[src/rtl/can_bit_sync_ctrl_if.sv]
// can_bit_sync_ctrl_if: config, rx line and bit-timing outputs of the CAN bit synchroniser
interface can_bit_sync_ctrl_if #(
    parameter int CNT_W = 8
);
    logic             enable;
    logic             rx;
    logic [CNT_W-1:0] cfg_tq_per_bit;
    logic [CNT_W-1:0] cfg_sample_pt;
    logic [3:0]       cfg_sjw;
    logic [1:0]       state;
    logic             bit_start;
    logic             sample_strobe;
    logic             rx_bit;
    logic             lock;
    logic             bus_idle;
    logic             cfg_err;

    modport master (
        output enable, rx, cfg_tq_per_bit, cfg_sample_pt, cfg_sjw,
        input  state, bit_start, sample_strobe, rx_bit, lock, bus_idle, cfg_err
    );

    modport slave (
        input  enable, rx, cfg_tq_per_bit, cfg_sample_pt, cfg_sjw,
        output state, bit_start, sample_strobe, rx_bit, lock, bus_idle, cfg_err
    );
endinterface

[src/rtl/can_bit_sync_ctrl.sv]
// can_bit_sync_ctrl: CAN bit-timing sequencer with hard sync, SJW-limited resync and idle detection
module can_bit_sync_ctrl #(
    parameter int CNT_W     = 8,
    parameter int IDLE_BITS = 11
) (
    input logic                sampleclk,
    input logic                rst_n,
    can_bit_sync_ctrl_if.slave bus
);
    typedef enum logic [1:0] {OFF = 2'b00, WAIT = 2'b01, RUN = 2'b10} state_t;
    localparam int RW = $clog2(IDLE_BITS + 1);

    state_t           st, st_n;
    logic [CNT_W-1:0] cnt, cnt_n, n, s, sjw, step, e, lim, early_cnt, corr;
    logic [RW-1:0]    rec, rec_n;
    logic             rx_q, rs, rs_n, bit_start_q, bs_n, strobe_q, cap;
    logic             rx_bit_q, rxb_n, lock_q, lock_n, cfg_err_q;
    logic             valid, fall, run, resync;

    assign n     = bus.cfg_tq_per_bit;
    assign s     = bus.cfg_sample_pt;
    assign sjw   = CNT_W'(bus.cfg_sjw);
    assign valid = n >= CNT_W'(4) && s >= CNT_W'(2) && s <= n - CNT_W'(2) && sjw != '0 && sjw <= s;
    assign fall  = rx_q & ~bus.rx;

    // Next state: disable or bad config always wins, otherwise hard sync and idle return
    always_comb begin
        st_n = st;
        if (!bus.enable || !valid) st_n = OFF;
        else if (st == OFF) st_n = WAIT;
        else if (st == WAIT && fall) st_n = RUN;
        else if (st == RUN && rec == RW'(IDLE_BITS)) st_n = WAIT;
    end

    // Datapath: tq counter with one resync per bit, sampling and recessive run length
    always_comb begin
        run       = st == RUN && st_n == RUN;
        step      = cnt >= n - CNT_W'(1) ? '0 : cnt + CNT_W'(1);
        e         = cnt > s ? n - cnt : cnt;
        lim       = e < sjw ? e : sjw;
        early_cnt = cnt + CNT_W'(1) + sjw;
        corr      = cnt == '0 ? step :
                    cnt <= s ? cnt + CNT_W'(1) - lim :
                    (e <= sjw || early_cnt == n) ? '0 : early_cnt;
        resync    = run && fall && (!rs || cnt == '0);
        cap       = run && cnt == s;
        cnt_n     = !run ? '0 : resync ? corr : step;
        rs_n      = run && (resync || (rs && cnt != '0));
        rec_n     = !run ? '0 : cap ? (bus.rx ? rec + RW'(1) : '0) : rec;
        lock_n    = st_n != RUN ? 1'b0 : !run ? 1'b1 : resync ? e <= sjw : lock_q;
        rxb_n     = cap ? bus.rx : rx_bit_q;
        bs_n      = st_n == RUN && cnt_n == '0;
    end

    // State and output registers; rx_q resets recessive so reset release cannot fake an edge
    always_ff @(posedge sampleclk) begin
        if (!rst_n) begin
            st          <= OFF;
            cnt         <= '0;
            rec         <= '0;
            rs          <= 1'b0;
            rx_q        <= 1'b1;
            bit_start_q <= 1'b0;
            strobe_q    <= 1'b0;
            rx_bit_q    <= 1'b1;
            lock_q      <= 1'b0;
            cfg_err_q   <= 1'b0;
        end else begin
            st          <= st_n;
            cnt         <= cnt_n;
            rec         <= rec_n;
            rs          <= rs_n;
            rx_q        <= bus.rx;
            bit_start_q <= bs_n;
            strobe_q    <= cap;
            rx_bit_q    <= rxb_n;
            lock_q      <= lock_n;
            cfg_err_q   <= !valid;
        end
    end

    assign bus.state         = st;
    assign bus.bit_start     = bit_start_q;
    assign bus.sample_strobe = strobe_q;
    assign bus.rx_bit        = rx_bit_q;
    assign bus.lock          = lock_q;
    assign bus.bus_idle      = st == WAIT;
    assign bus.cfg_err       = cfg_err_q;
endmodule

[src/flat_wrapper.sv]
// flat-port wrapper written by rule: the top's interface ports become plain ports
module can_bit_sync_ctrl_flat 
#(
    parameter int CNT_W     = 8,
    parameter int IDLE_BITS = 11
)
  (sampleclk, rst_n, bus_enable, bus_rx, bus_cfg_tq_per_bit, bus_cfg_sample_pt, bus_cfg_sjw, bus_state, bus_bit_start, bus_sample_strobe, bus_rx_bit, bus_lock, bus_bus_idle, bus_cfg_err);
  can_bit_sync_ctrl_if #(.CNT_W(CNT_W)) bus_i ();
  input logic sampleclk;
  input logic rst_n;
  input wire logic [$bits(bus_i.enable)-1:0] bus_enable;
  input wire logic [$bits(bus_i.rx)-1:0] bus_rx;
  input wire logic [$bits(bus_i.cfg_tq_per_bit)-1:0] bus_cfg_tq_per_bit;
  input wire logic [$bits(bus_i.cfg_sample_pt)-1:0] bus_cfg_sample_pt;
  input wire logic [$bits(bus_i.cfg_sjw)-1:0] bus_cfg_sjw;
  output wire logic [$bits(bus_i.state)-1:0] bus_state;
  output wire logic [$bits(bus_i.bit_start)-1:0] bus_bit_start;
  output wire logic [$bits(bus_i.sample_strobe)-1:0] bus_sample_strobe;
  output wire logic [$bits(bus_i.rx_bit)-1:0] bus_rx_bit;
  output wire logic [$bits(bus_i.lock)-1:0] bus_lock;
  output wire logic [$bits(bus_i.bus_idle)-1:0] bus_bus_idle;
  output wire logic [$bits(bus_i.cfg_err)-1:0] bus_cfg_err;
  assign bus_i.enable = bus_enable;
  assign bus_i.rx = bus_rx;
  assign bus_i.cfg_tq_per_bit = bus_cfg_tq_per_bit;
  assign bus_i.cfg_sample_pt = bus_cfg_sample_pt;
  assign bus_i.cfg_sjw = bus_cfg_sjw;
  assign bus_state = bus_i.state;
  assign bus_bit_start = bus_i.bit_start;
  assign bus_sample_strobe = bus_i.sample_strobe;
  assign bus_rx_bit = bus_i.rx_bit;
  assign bus_lock = bus_i.lock;
  assign bus_bus_idle = bus_i.bus_idle;
  assign bus_cfg_err = bus_i.cfg_err;
  can_bit_sync_ctrl #(.CNT_W(CNT_W), .IDLE_BITS(IDLE_BITS)) u_core (.sampleclk(sampleclk), .rst_n(rst_n), .bus(bus_i));
endmodule
[config.mk]
export PLATFORM = ihp-sg13g2
export DESIGN_NAME = can_bit_sync_ctrl_flat
export DESIGN_NICKNAME = d
export VERILOG_FILES = /design/src/rtl/can_bit_sync_ctrl_if.sv /design/src/rtl/can_bit_sync_ctrl.sv /design/src/flat_wrapper.sv
export SDC_FILE = /design/constraint.sdc
export NUM_CORES = 1
export LEC_CHECK = 0
export ABC_AREA = 0
export BUFFER_PORTS_ARGS = -buffer_cell sg13g2_buf_4
export CAP_MARGIN = 10
export CORE_MARGIN = 20
export CORE_UTILIZATION = 40
export CTS_CLUSTER_DIAMETER = 200
export DETAILED_ROUTE_END_ITERATION = 10
export PLACE_DENSITY_LB_ADDON = 0.05
export SETUP_SLACK_MARGIN = 0.15
export SYNTH_ARGS = -nofsm -noshare
export SYNTH_HDL_FRONTEND = slang
export SYNTH_SLANG_ARGS = --single-unit
[constraint.sdc]
create_clock -name sampleclk -period 2.6 [get_ports sampleclk]
set_input_delay 0.65 -clock sampleclk [delete_from_list [all_inputs] [get_ports sampleclk]]
set_output_delay 0.65 -clock sampleclk [all_outputs]
set_load 0.01 [all_outputs]
-- Word-level counts from Yosys, hierarchy flattened
Cells that the tools add are included.
W data, S select, Z words.
- add/sub/neg operators: 7
- $lt $le $gt $ge: 9
- equal/unequal tests: 8
- multiplexer cells: 15
- bitwise operators: 3
- reduce and logical (&&, ||, !) cells: 27
- operators with widths (operator ; count):
    $mux W8 ; 8
    $eq A8 B8 Y1 ; 2
    $le A8 B8 Y1 ; 2
    $logic_not A8 Y1 ; 2
    $reduce_bool A8 Y1 ; 2
    $sub A8 B8 Y8 ; 2
    $logic_and A1 B1 Y1 ; 13
    $add A8 B1 Y8 const B ; 1
    $add A8 B4 Y8 ; 1
    $ge A8 B2 Y1 const B ; 1
    $ge A8 B3 Y1 const B ; 1
    $ge A8 B8 Y1 ; 1
    $gt A8 B8 Y1 ; 1
    $le A4 B8 Y1 ; 1
    $le A8 B4 Y1 ; 1
    $lt A8 B4 Y1 ; 1
    $mux W2 ; 4
    $sub A8 B1 Y8 const B ; 1
    $sub A8 B2 Y8 const B ; 1
    $add A4 B1 Y4 const B ; 1
    $eq A2 B2 Y1 const B ; 2
    $eq A4 B4 Y1 const B ; 1
    $logic_or A1 B1 Y1 ; 4
    $mux W4 ; 1
    9 further kinds ; 14
- bits in registers: 21
- input port bits: 24
- output and inout port bits: 8
- word-level logic and storage cells: 79

-- Logic depth before layout (Yosys ltp)
Gate-level depths: netlist of the first run.
- word-level depth: 16
- mapped depth: 18
- depth with buffers taken out: 13

-- Least setup slack after synthesis of the first run
OpenSTA, ideal clock, no wires.
- path type: input-to-reg
- start: input port bus_cfg_sample_pt[7]
- end: register u_core.bit_start_q, in the netlist u_core.bus.bit_start
- setup time: 137 ps
- arrival time: 2598 ps
- data required time: 2463 ps
- setup slack: -136 ps
- stages on the path: 17
- path buffers: 4
- cell sequence: buf_4 -> nand2b_2 -> nand3_1 -> nor4_1 -> or3_1 -> buf_2 -> buf_8 -> o21ai_1 -> and4_1 -> buf_4 -> a21o_1 -> o21ai_1 -> nand3_1 -> and2_1 -> nor4_2 -> a221oi_1 -> nor4_2
- word-level cells in the longest chain between the ends: 16
- elaborated cells between the ends (all ways): 29
- classes of those cells: 1 x add/sub; 7 x order compare; 1 x eq/ne; 8 x mux; 12 x reduce/logical
- ends and longest elaborated chain (item ; line ; source):
    start, declared ; flat_wrapper.sv:14 ; input wire logic [$bits(bus_i.cfg_sample_pt)-1:0] bus_cfg_sample_pt;
    parallel branches: the longest is 15 deep, another holds $gt A8 B8 Y1 ; n/a ;
    $logic_and A1 B1 Y1 * ; can_bit_sync_ctrl.sv:52 ; bs_n = st_n == RUN && cnt_n == '0;
    end signal, assigned ; can_bit_sync_ctrl.sv:74 ; bit_start_q <= bs_n;
    end, declared ; can_bit_sync_ctrl.sv:16 ; logic rx_q, rs, rs_n, bit_start_q, bs_n, strobe_q, cap;
Every way passes the cells marked *.
A chain may end at the register's enable or synchronous reset.

-- Worst setup path in the final report of the first run
- start: input port bus_cfg_tq_per_bit[1]
- end: register u_core.bit_start_q, in the netlist u_core.bus.bit_start
- word-level cells in the longest chain between the ends: 16
- elaborated cells between the ends (all ways): 32
- classes of those cells: 4 x add/sub; 5 x order compare; 2 x eq/ne; 9 x mux; 12 x reduce/logical
- ends and longest elaborated chain (item ; line ; source):
    start, declared ; flat_wrapper.sv:13 ; input wire logic [$bits(bus_i.cfg_tq_per_bit)-1:0] bus_cfg_tq_per_bit;
    parallel branches: the longest is 15 deep, another holds $sub A8 B8 Y8 ; n/a ;
    $logic_and A1 B1 Y1 * ; can_bit_sync_ctrl.sv:52 ;
Marks and branches as above.

==> results of run 1 <==
stage by stage:
step	total power [uW]	instance area [um^2]
final	899.4	10720
after global routing	944.8	10720
after CTS	877.0	10150
after detailed placement	691.4	9409
after global placement	686.9	9409
after floorplan	584.5	7410
per-layer routing:
metal	vias up	wire (um)	global-route usage [%]
Metal1	2923	-	-
Metal2	2601	11070	22.93
Metal3	246	10140	15.84
Metal4	2	1312	0.07372
Metal5	-	9	0
kinds of logic after synthesis:
group,count (synthesis),synth area share [%]
compound gates,151,21.61
xor+xnor,47,9.420
buf+inv,85,10.10
flops,21,14.20
mux,11,2.756
other cells,1,0.1002
simple gates,317,41.81
registers in the layout, summed over array words and instances (netlist names):
register and count:
u_core.bus.bit_start 1, u_core.bus.cfg_err 1, u_core.bus.lock 1, u_core.bus.rx_bit 1
u_core.bus.sample_strobe 1, u_core.bus.state 2, u_core.cnt 8, u_core.rec 4
u_core.rs 1, u_core.rx_q 1
cell type report:
type                       instances  area (um^2)
clock inverter                     3        16.33
timing repair buffer             373         3578
multi-input combinational        526         5683
sequential                        21         1031
clock buffer                       5        72.58
inverter                          31        185.1
fill                            1023         6555
tie                               21        152.4
Yosys cell counts:
master / n / share of area, %
and4_1: 10 / 2.0
nand3_1: 36 / 4.5
a21oi_1: 41 / 5.1
nand4_1: 11 / 1.7
inv_1: 29 / 2.2
buf_4: 7 / 1.4
buf_1: 25 / 2.5
xor2_1: 12 / 2.4
or2_1: 9 / 1.1
buf_8: 5 / 1.6
inv_4: 1 / 0.15
nand2_1: 52 / 5.2
dfrbpq_1: 21 / 14
or4_1: 8 / 1.6
nor4_2: 5 / 1.5
and2_1: 16 / 2.0
and3_1: 8 / 1.4
o21ai_1: 60 / 7.5
a21o_1: 12 / 2.1
inv_2: 1 / 0.10
buf_2: 17 / 2.1
nand3b_1: 10 / 1.8
nor4_1: 11 / 1.7
tiehi: 1 / 0.10
mux2_1: 11 / 2.8
nor2b_2: 1 / 0.18
a22oi_1: 15 / 2.2
nor3_2: 1 / 0.23
xnor2_1: 35 / 7.0
or3_1: 15 / 2.6
nor2_1: 52 / 5.2
nand2b_2: 1 / 0.20
nand2b_1: 25 / 3.1
a221oi_1: 22 / 4.4
a21oi_2: 1 / 0.20
nor3_1: 19 / 2.4
nand2_2: 2 / 0.30
nor2b_1: 25 / 3.1
path summary, 6_finish.rpt:
kind	start	to	cells after the start
min	u_core.bus.rx_bit	u_core.bus.rx_bit	2
max reg2reg	u_core.cnt[1]	u_core.bus.bit_start	22
min reg2reg	u_core.bus.rx_bit	u_core.bus.rx_bit	2
max	bus_cfg_tq_per_bit[1]	u_core.bus.bit_start	18
critical path: cells and delay by family:
family	cells	cell delay (ps)
compound gates	4	530
buf+inv	5	480
simple gates	9	1270
power by group through the flow:
| stage | clock, uW | combinational (uW) | sequential (uW) |
|---|---|---|---|
| global route | 176 | 332 | 437 |
| finish | 154 | 307 | 438 |
| global placement | 0 | 244 | 443 |
| CTS | 160 | 280 | 437 |
| detailed placement | 0 | 248 | 443 |
| floorplan | 0 | 141 | 444 |
repair_timing:
action / CTS / global route
pin swaps: 45 / 44
setup buffers: 38 / 43
setup endpoints to repair: 16 / 18
resized for setup: 46 / 39
==> impl_metrics.ini, run 1 <==
[timing]
tns_ps = -1799
fmax_mhz = 346.8
relSlewSlack_pct = 88.15
setup_ws_ps = -283.2
worstMarginPinSlew_ps = 297.0
finalSetupViolCount = 9
rsz0062_at_grt = true
drv_fanout = 0
finalCritPeriodShare_pct = 110.9
hold_viol = 0
whs_ps = 321.0
finalMaxSlewViolations = 0
skew_ps = 5.835
layout_min_cycle_time_ps = 2883

[pwr]
clkPwrFrac_pct = 17.2
seqPwrFrac_pct = 48.6
p_int_uw = 669.0
ir_worst_vdd_v = 0.002331
power_density_nw_per_um2 = 83.92
switching_share_pct = 25.57
p_leak_uw = 0.4637
p_sw_uw = 230.0
p_comb_share_pct = 34.2

[worst_setup_path]
crit_path_end_kind = flop
slowest_stage = or4_1
max_stage_delay_ps = 250
cp.required_ps = 2660
crit_arrival_ps = 2940
start_kind = input pin
path_class = in2reg
crit_fanout = 3
crit_path_cell_trace = buf_16 -> buf_16 -> buf_1 -> nor2b_1 -> a221oi_1 -> buf_2 -> nand3_1 -> nand3_1 -> and4_1 -> a221oi_1 -> or4_1 -> a21oi_2 -> buf_1 -> or3_1 -> o21ai_1 -> nor3_2 -> nand4_1 -> nor4_2
ff2ff_setup_slack_ps = -180

[status]
violations = setup timing
status = finished with violations

[final_layout]
final_common_cell = buf_1
area_growth_pct = 47.97
fin_nets = 1003
diodes = 0
final_core_util_pct = 62.05
final_cell_mix = buf_1, o21ai_1, nand2_1
final_cells = 980
final_layout_size_suffix_gt1_share_pct = 16.22

[place]
hpwl_mm = 18.27
placed_cells_incl_taps = 891
pre_cts_slack_ps = -484.5
gp_congestion = 0.4963
port_buffers = 31

[drt]
vias_per_cell = 5.890
vias = 5772
drt_iter0_drc = 344
totalWireLength_mm = 22.54
drt_first_pass_iters = 5
wl_per_cell_um = 22.99
antenna_left = 0
drcViolationCount = 0

[floorplan]
start_util_pct = 41.93
nWellTaps = 0
core_area_um2 = 17270
io_pins = 32
chipWidth_um = 174.6
rows = 34
dieArea_um2 = 30470
die_height_um = 174.6

[cts]
clkTransAtPathRegs_ps = 50
cts_max_path_buffers = 2
holdBufCountCts = 0
clock_sinks = 21
root_buffer = buf_4
cts_buffers = 5
clk_latency_ps = 190
cts_htree_levels = 2
tritoncts = built

[grt]
antenna_found_initial = 0
first_global_vias = 5452
grt_max_degree = 9
overflow = 0
grt_pass1_wl_mm = 34.38
grt_usage_pct = 9.512

[logic_synthesis]
ys_types = 38
ys_ff_latch = 21
synth.cell_area_um2 = 7243
avgSynthCellArea_um2 = 11.44
yosysWarningCount = 1
ys_seq_area_share_pct = 14.20
syn_inst = 633

[worst_hold_path]
hp-class = reg2reg

[job]
cap_violations = 0
(Power assumes the default switching activity.)
==> run 2: changes to the inputs <==
--- a/config.mk
+++ b/config.mk
@@ -13,6 +13,7 @@
 export CTS_CLUSTER_DIAMETER = 200
 export DETAILED_ROUTE_END_ITERATION = 10
 export PLACE_DENSITY_LB_ADDON = 0.05
+export REMOVE_ABC_BUFFERS = 1
 export SETUP_SLACK_MARGIN = 0.15
 export SYNTH_ARGS = -nofsm -noshare
 export SYNTH_HDL_FRONTEND = slang
==> impl_metrics.ini, run 2 (same netlist as run 1, synthesis figures left out) <==
[cts]
clkTransAtPathRegs_ps = 50
tritoncts = built
clock_sinks = 21
root_buffer = buf_4
cts_buffers = 5
cts_max_path_buffers = 2
cts_htree_levels = 2
clk_latency_ps = 190

[place]
gp_congestion = 0.5463
port_buffers = 31
placed_cells_incl_taps = 899
pre_cts_slack_ps = -556.2
hpwl_mm = 18.28

[floorplan]
rows = 34
start_util_pct = 41.93
dieArea_um2 = 30470
core_area_um2 = 17270
io_pins = 32
nWellTaps = 0
die_height_um = 174.6
chipWidth_um = 174.6

[worst_setup_path]
ff2ff_setup_slack_ps = -240
crit_arrival_ps = 2980
slowest_stage = a221oi_1
max_stage_delay_ps = 240
crit_fanout = 4
path_class = in2reg
path_buf_inv = 9
path_common_cell = buf_1
start_kind = input pin
crit_path_end_kind = flop
cpLargestDelayFamily = compound AO/OA/AOI/OAI gates
reg2reg_from = u_core.cnt[0]
cp.required_ps = 2680
reg2regPathDepth = 21
r2r_end = u_core.cnt[5]
crit_path_cell_trace = buf_16 -> buf_16 -> nand3b_1 -> and3_1 -> a221oi_1 -> buf_2 -> buf_1 -> buf_1 -> buf_1 -> and2_1 -> a221oi_1 -> a21o_1 -> buf_1 -> o21ai_1 -> nand3_1 -> buf_1 -> buf_1 -> nand2_2 -> a22oi_1 -> a221oi_1 -> and2_1

[pwr]
p_leak_uw = 0.4761
power_density_nw_per_um2 = 84.46
ir_worst_vdd_v = 0.002183
total_power_uw = 873.3

[final_layout]
diodes = 0
final_cell_mix = buf_1, o21ai_1, nand2_1
final_cells = 957
final_core_util_pct = 59.86
largest_register_ffs = 8
final_layout_size_suffix_gt1_share_pct = 16.20
fin_nets = 980
fillCellCount = 1067
area_growth_pct = 42.76
top_register = u_core.cnt
final_common_cell = buf_1

[timing]
skew_ps = 5.324
hold_viol = 0
worstMarginPinSlew_ps = 257.0
finalMaxSlewViolations = 0
fmax_mhz = 344.5
finalCritPeriodShare_pct = 111.7
layout_min_cycle_time_ps = 2903
setup_ws_ps = -303.1
rsz0062_at_grt = true
drv_fanout = 0
tns_ps = -1808
relSlewSlack_pct = 89.75
finalSetupViolCount = 8

[grt]
grt_usage_pct = 9.744
grt_pass1_wl_mm = 35.16
overflow = 0
grt_max_degree = 9
antenna_found_initial = 0
first_global_vias = 5558

[drt]
metal3_wirelength_mm = 9.843
dr_wl_metal4_mm = 1.610
drt-metal2-wl_mm = 10.95
drcViolationCount = 0
drt_first_pass_iters = 4
wl_per_cell_um = 23.42
antenna_left = 0
totalWireLength_mm = 22.41
top_layer_used = Metal5
drt_iter0_drc = 426
vias_per_cell = 5.908
vias = 5654

[job]
cap_violations = 0

[status]
violations = setup timing
status = finished with violations

[worst_hold_path]
min_from = u_core.rs
hold_depth = 2
whs_endpoint = u_core.rs
hp-class = reg2reg
## run 2: cell count changes in the layout (fill, tap and decap cells not counted), sizes merged
cell,before,now
buf,378,355
## run 2: layer usage
layer	GRT usage, %	vias to the layer above
Metal1	-	2883
Metal2	24.09	2527
Metal3	15.36	242
Metal4	0.6045	2
Metal5	0	-
## run 2: final cells by class
cell class / count / area, um^2 / area share (%)
clock buffer: 5 / 72.58 / 0.7019
tie: 21 / 152.4 / 1.474
sequential: 21 / 1029 / 9.949
timing repair buffer: 350 / 3217 / 31.11
clock inverter: 3 / 16.33 / 0.1579
inverter: 31 / 181.4 / 1.755
multi-input combinational: 526 / 5672 / 54.85
## run 2: power breakdown
group / total [uW] / internal [uW] / switching (uW)
Clock: 154 / 74.4 / 79.7
Combinational: 281 / 139 / 142
Sequential: 438 / 436 / 1.30
Total: 873 / 650 / 223
## run 2: through the flow
step / area (um^2) / hold slack [ps]
finish: 10340 / 309.8
global route: 10340 / 321.0
CTS: 10060 / 315.9
detailed placement: 9433 / 303.6
global placement: 9433 / 302.8
floorplan: 6833 / 284.0
## run 2: worst max path at each step
stage                          startpoint                   end  slack, ps  cells after the start
floorplan            bus_cfg_sample_pt[0]  u_core.bus.bit_start       -170                     13
global placement     bus_cfg_sample_pt[0]  u_core.bus.bit_start       -530                     16
detailed placement   bus_cfg_sample_pt[0]  u_core.bus.bit_start       -560                     16
CTS                 bus_cfg_tq_per_bit[0]  u_core.bus.bit_start       -210                     19
global route                u_core.cnt[0]  u_core.bus.bit_start       -420                     21
finish              bus_cfg_tq_per_bit[0]         u_core.cnt[5]       -300                     21
## run 2: what timing repair did
action | in CTS | in global routing
setup buffers | 39 | 11
pin swaps | 50 | 40
gates resized for setup | 39 | 35
hold buffers | 0 | 0
endpoints found under the setup margin | 14 | 17
## run 2: tightest hold or removal path, stage by stage (launching register included)
cell and delay (ps):
dfrbpq_1 180, a21oi_1 70, nor2_1 30
==> run 3: changes to the inputs <==
--- a/config.mk
+++ b/config.mk
@@ -8,7 +8,7 @@
 export ABC_AREA = 0
 export BUFFER_PORTS_ARGS = -buffer_cell sg13g2_buf_4
 export CAP_MARGIN = 10
-export CORE_MARGIN = 20
+export CORE_MARGIN = 25
 export CORE_UTILIZATION = 40
 export CTS_CLUSTER_DIAMETER = 200
 export DETAILED_ROUTE_END_ITERATION = 10
==> impl_metrics.ini, run 3 (same netlist as run 1, synthesis figures left out) <==
[cts]
cts_max_path_buffers = 2
root_buffer = buf_4
tritoncts = built
clkTransAtPathRegs_ps = 50
clk_latency_ps = 190
cts_buffers = 5
clock_sinks = 21
cts_htree_levels = 2

[timing]
finalMaxSlewViolations = 0
skew_ps = 3.183
hold_viol = 0
relSlewSlack_pct = 88.16
rsz0062_at_grt = true
worstMarginPinSlew_ps = 296.9
drv_fanout = 0
layout_min_cycle_time_ps = 2966
fmax_mhz = 337.1
setup_ws_ps = -366.2
finalSetupViolCount = 11
finalCritPeriodShare_pct = 114.1

[worst_setup_path]
crit_fanout = 5
ff2ff_setup_slack_ps = -270
path_class = in2reg
cp.required_ps = 2640
start_kind = input pin
crit_path_end_kind = flop
crit_arrival_ps = 3000
critical_path.startpoint = bus_cfg_sample_pt[6]
reg2reg_from = u_core.cnt[2]

[status]
violations = setup timing
status = finished with violations

[place]
port_buffers = 31
gp_congestion = 0.5091
dpl-instance-area_um2 = 9373
hpwl_mm = 18.61

[grt]
grt_usage_pct = 9.150
overflow = 0
first_global_vias = 5592
grt_pass1_wl_mm = 36.63
grt_max_degree = 9
antenna_found_initial = 0

[final_layout]
largest_register_ffs = 8
final_common_cell = buf_1
top_register = u_core.cnt
final_cell_mix = buf_1, o21ai_1, buf_2
finalInstanceArea_um2 = 11010
diodes = 0
final_layout_size_suffix_gt1_share_pct = 17.72
fin_nets = 1033
area_growth_pct = 52.00

[floorplan]
core_area_um2 = 17720
rows = 35
chipWidth_um = 184.6
start_util_pct = 40.88
dieArea_um2 = 34060
io_pins = 32
nWellTaps = 0
die_height_um = 184.6

[pwr]
p_leak_uw = 0.4765
power_density_nw_per_um2 = 81.07
total_power_uw = 892.5
ir_worst_vdd_v = 0.002226

[drt]
drcViolationCount = 0
vias = 5897
totalWireLength_mm = 23.53
antenna_left = 0
drt_iter0_drc = 413
wl_per_cell_um = 23.30
vias_per_cell = 5.839
drt_first_pass_iters = 5

[worst_hold_path]
min_from = u_core.rs
hp-class = reg2reg

[job]
cap_violations = 0
==> run 3: cell count changes in the layout (fill, tap and decap cells not counted), sizes merged <==
cell / before / now
buf: 355 / 408
==> run 3: power by group <==
group,internal [uW],switching (uW),total [uW]
clock,74.4,77.9,153
sequential,436,1.27,438
combinational,155,147,302
total,666,227,893
==> run 3: routing by layer <==
layer | up-vias | wire (um) | GRT usage [%]
Metal1 | 2987 | - | -
Metal2 | 2647 | 11890 | 23.64
Metal3 | 261 | 9800 | 13.72
Metal4 | 2 | 1836 | 0.4107
Metal5 | - | 1 | 0
==> run 3: stage by stage <==
stage	cells	utilization (%)	TNS (ps)	hold WS [ps]	setup WS, ps
after global placement	895	52.90	-3661	296.5	-549.9
after detailed placement	895	52.90	-4636	304.8	-599.5
after CTS	986	59.19	-1271	317.9	-298.5
after global routing	1010	62.14	-4104	349.4	-527.8
final	1010	62.14	-2234	326.3	-366.2
after floorplan	599	-	-489.8	284.0	-174.5
==> run 3: path summary, 6_finish.rpt <==
check / end / cells past startpoint
max reg2reg: u_core.bus.bit_start / 22
min: u_core.rs / 2
min reg2reg: u_core.rs / 2
max: u_core.bus.bit_start / 25
==> run 3: what timing repair did <==
| item | in CTS | in global routing |
|---|---|---|
| setup buffers | 83 | 24 |
| pin swaps | 64 | 44 |
| endpoints found under the hold margin | 0 | 0 |
| hold buffers | 0 | 0 |
| setup endpoints to repair | 16 | 17 |
| resized for setup | 61 | 53 |
==> run 3: critical path, cell delays in order <==
cell,delay (ps)
buf_16,60
buf_8,70
nor2b_2,80
or4_1,210
or4_1,220
buf_4,100
nand2_2,60
buf_2,90
buf_1,60
buf_1,70
buf_1,70
buf_1,70
buf_1,70
nor3_1,40
buf_2,90
nand3_1,50
nand3_1,80
o21ai_1,60
nand3_1,170
buf_4,130
buf_1,70
a21oi_1,70
o21ai_1,80
a21o_1,140
nor4_2,150
==> run 3: cell type report <==
| type | count | area [um^2] |
|---|---|---|
| Clock buffer | 5 | 72.58 |
| Clock inverter | 3 | 16.33 |
| Fill cell | 1053 | 6708 |
| Inverter | 31 | 185.1 |
| Multi-Input combinational cell | 526 | 5690 |
| Sequential cell | 21 | 1029 |
| Tie cell | 21 | 152.4 |
| Timing Repair Buffer | 403 | 3865 |
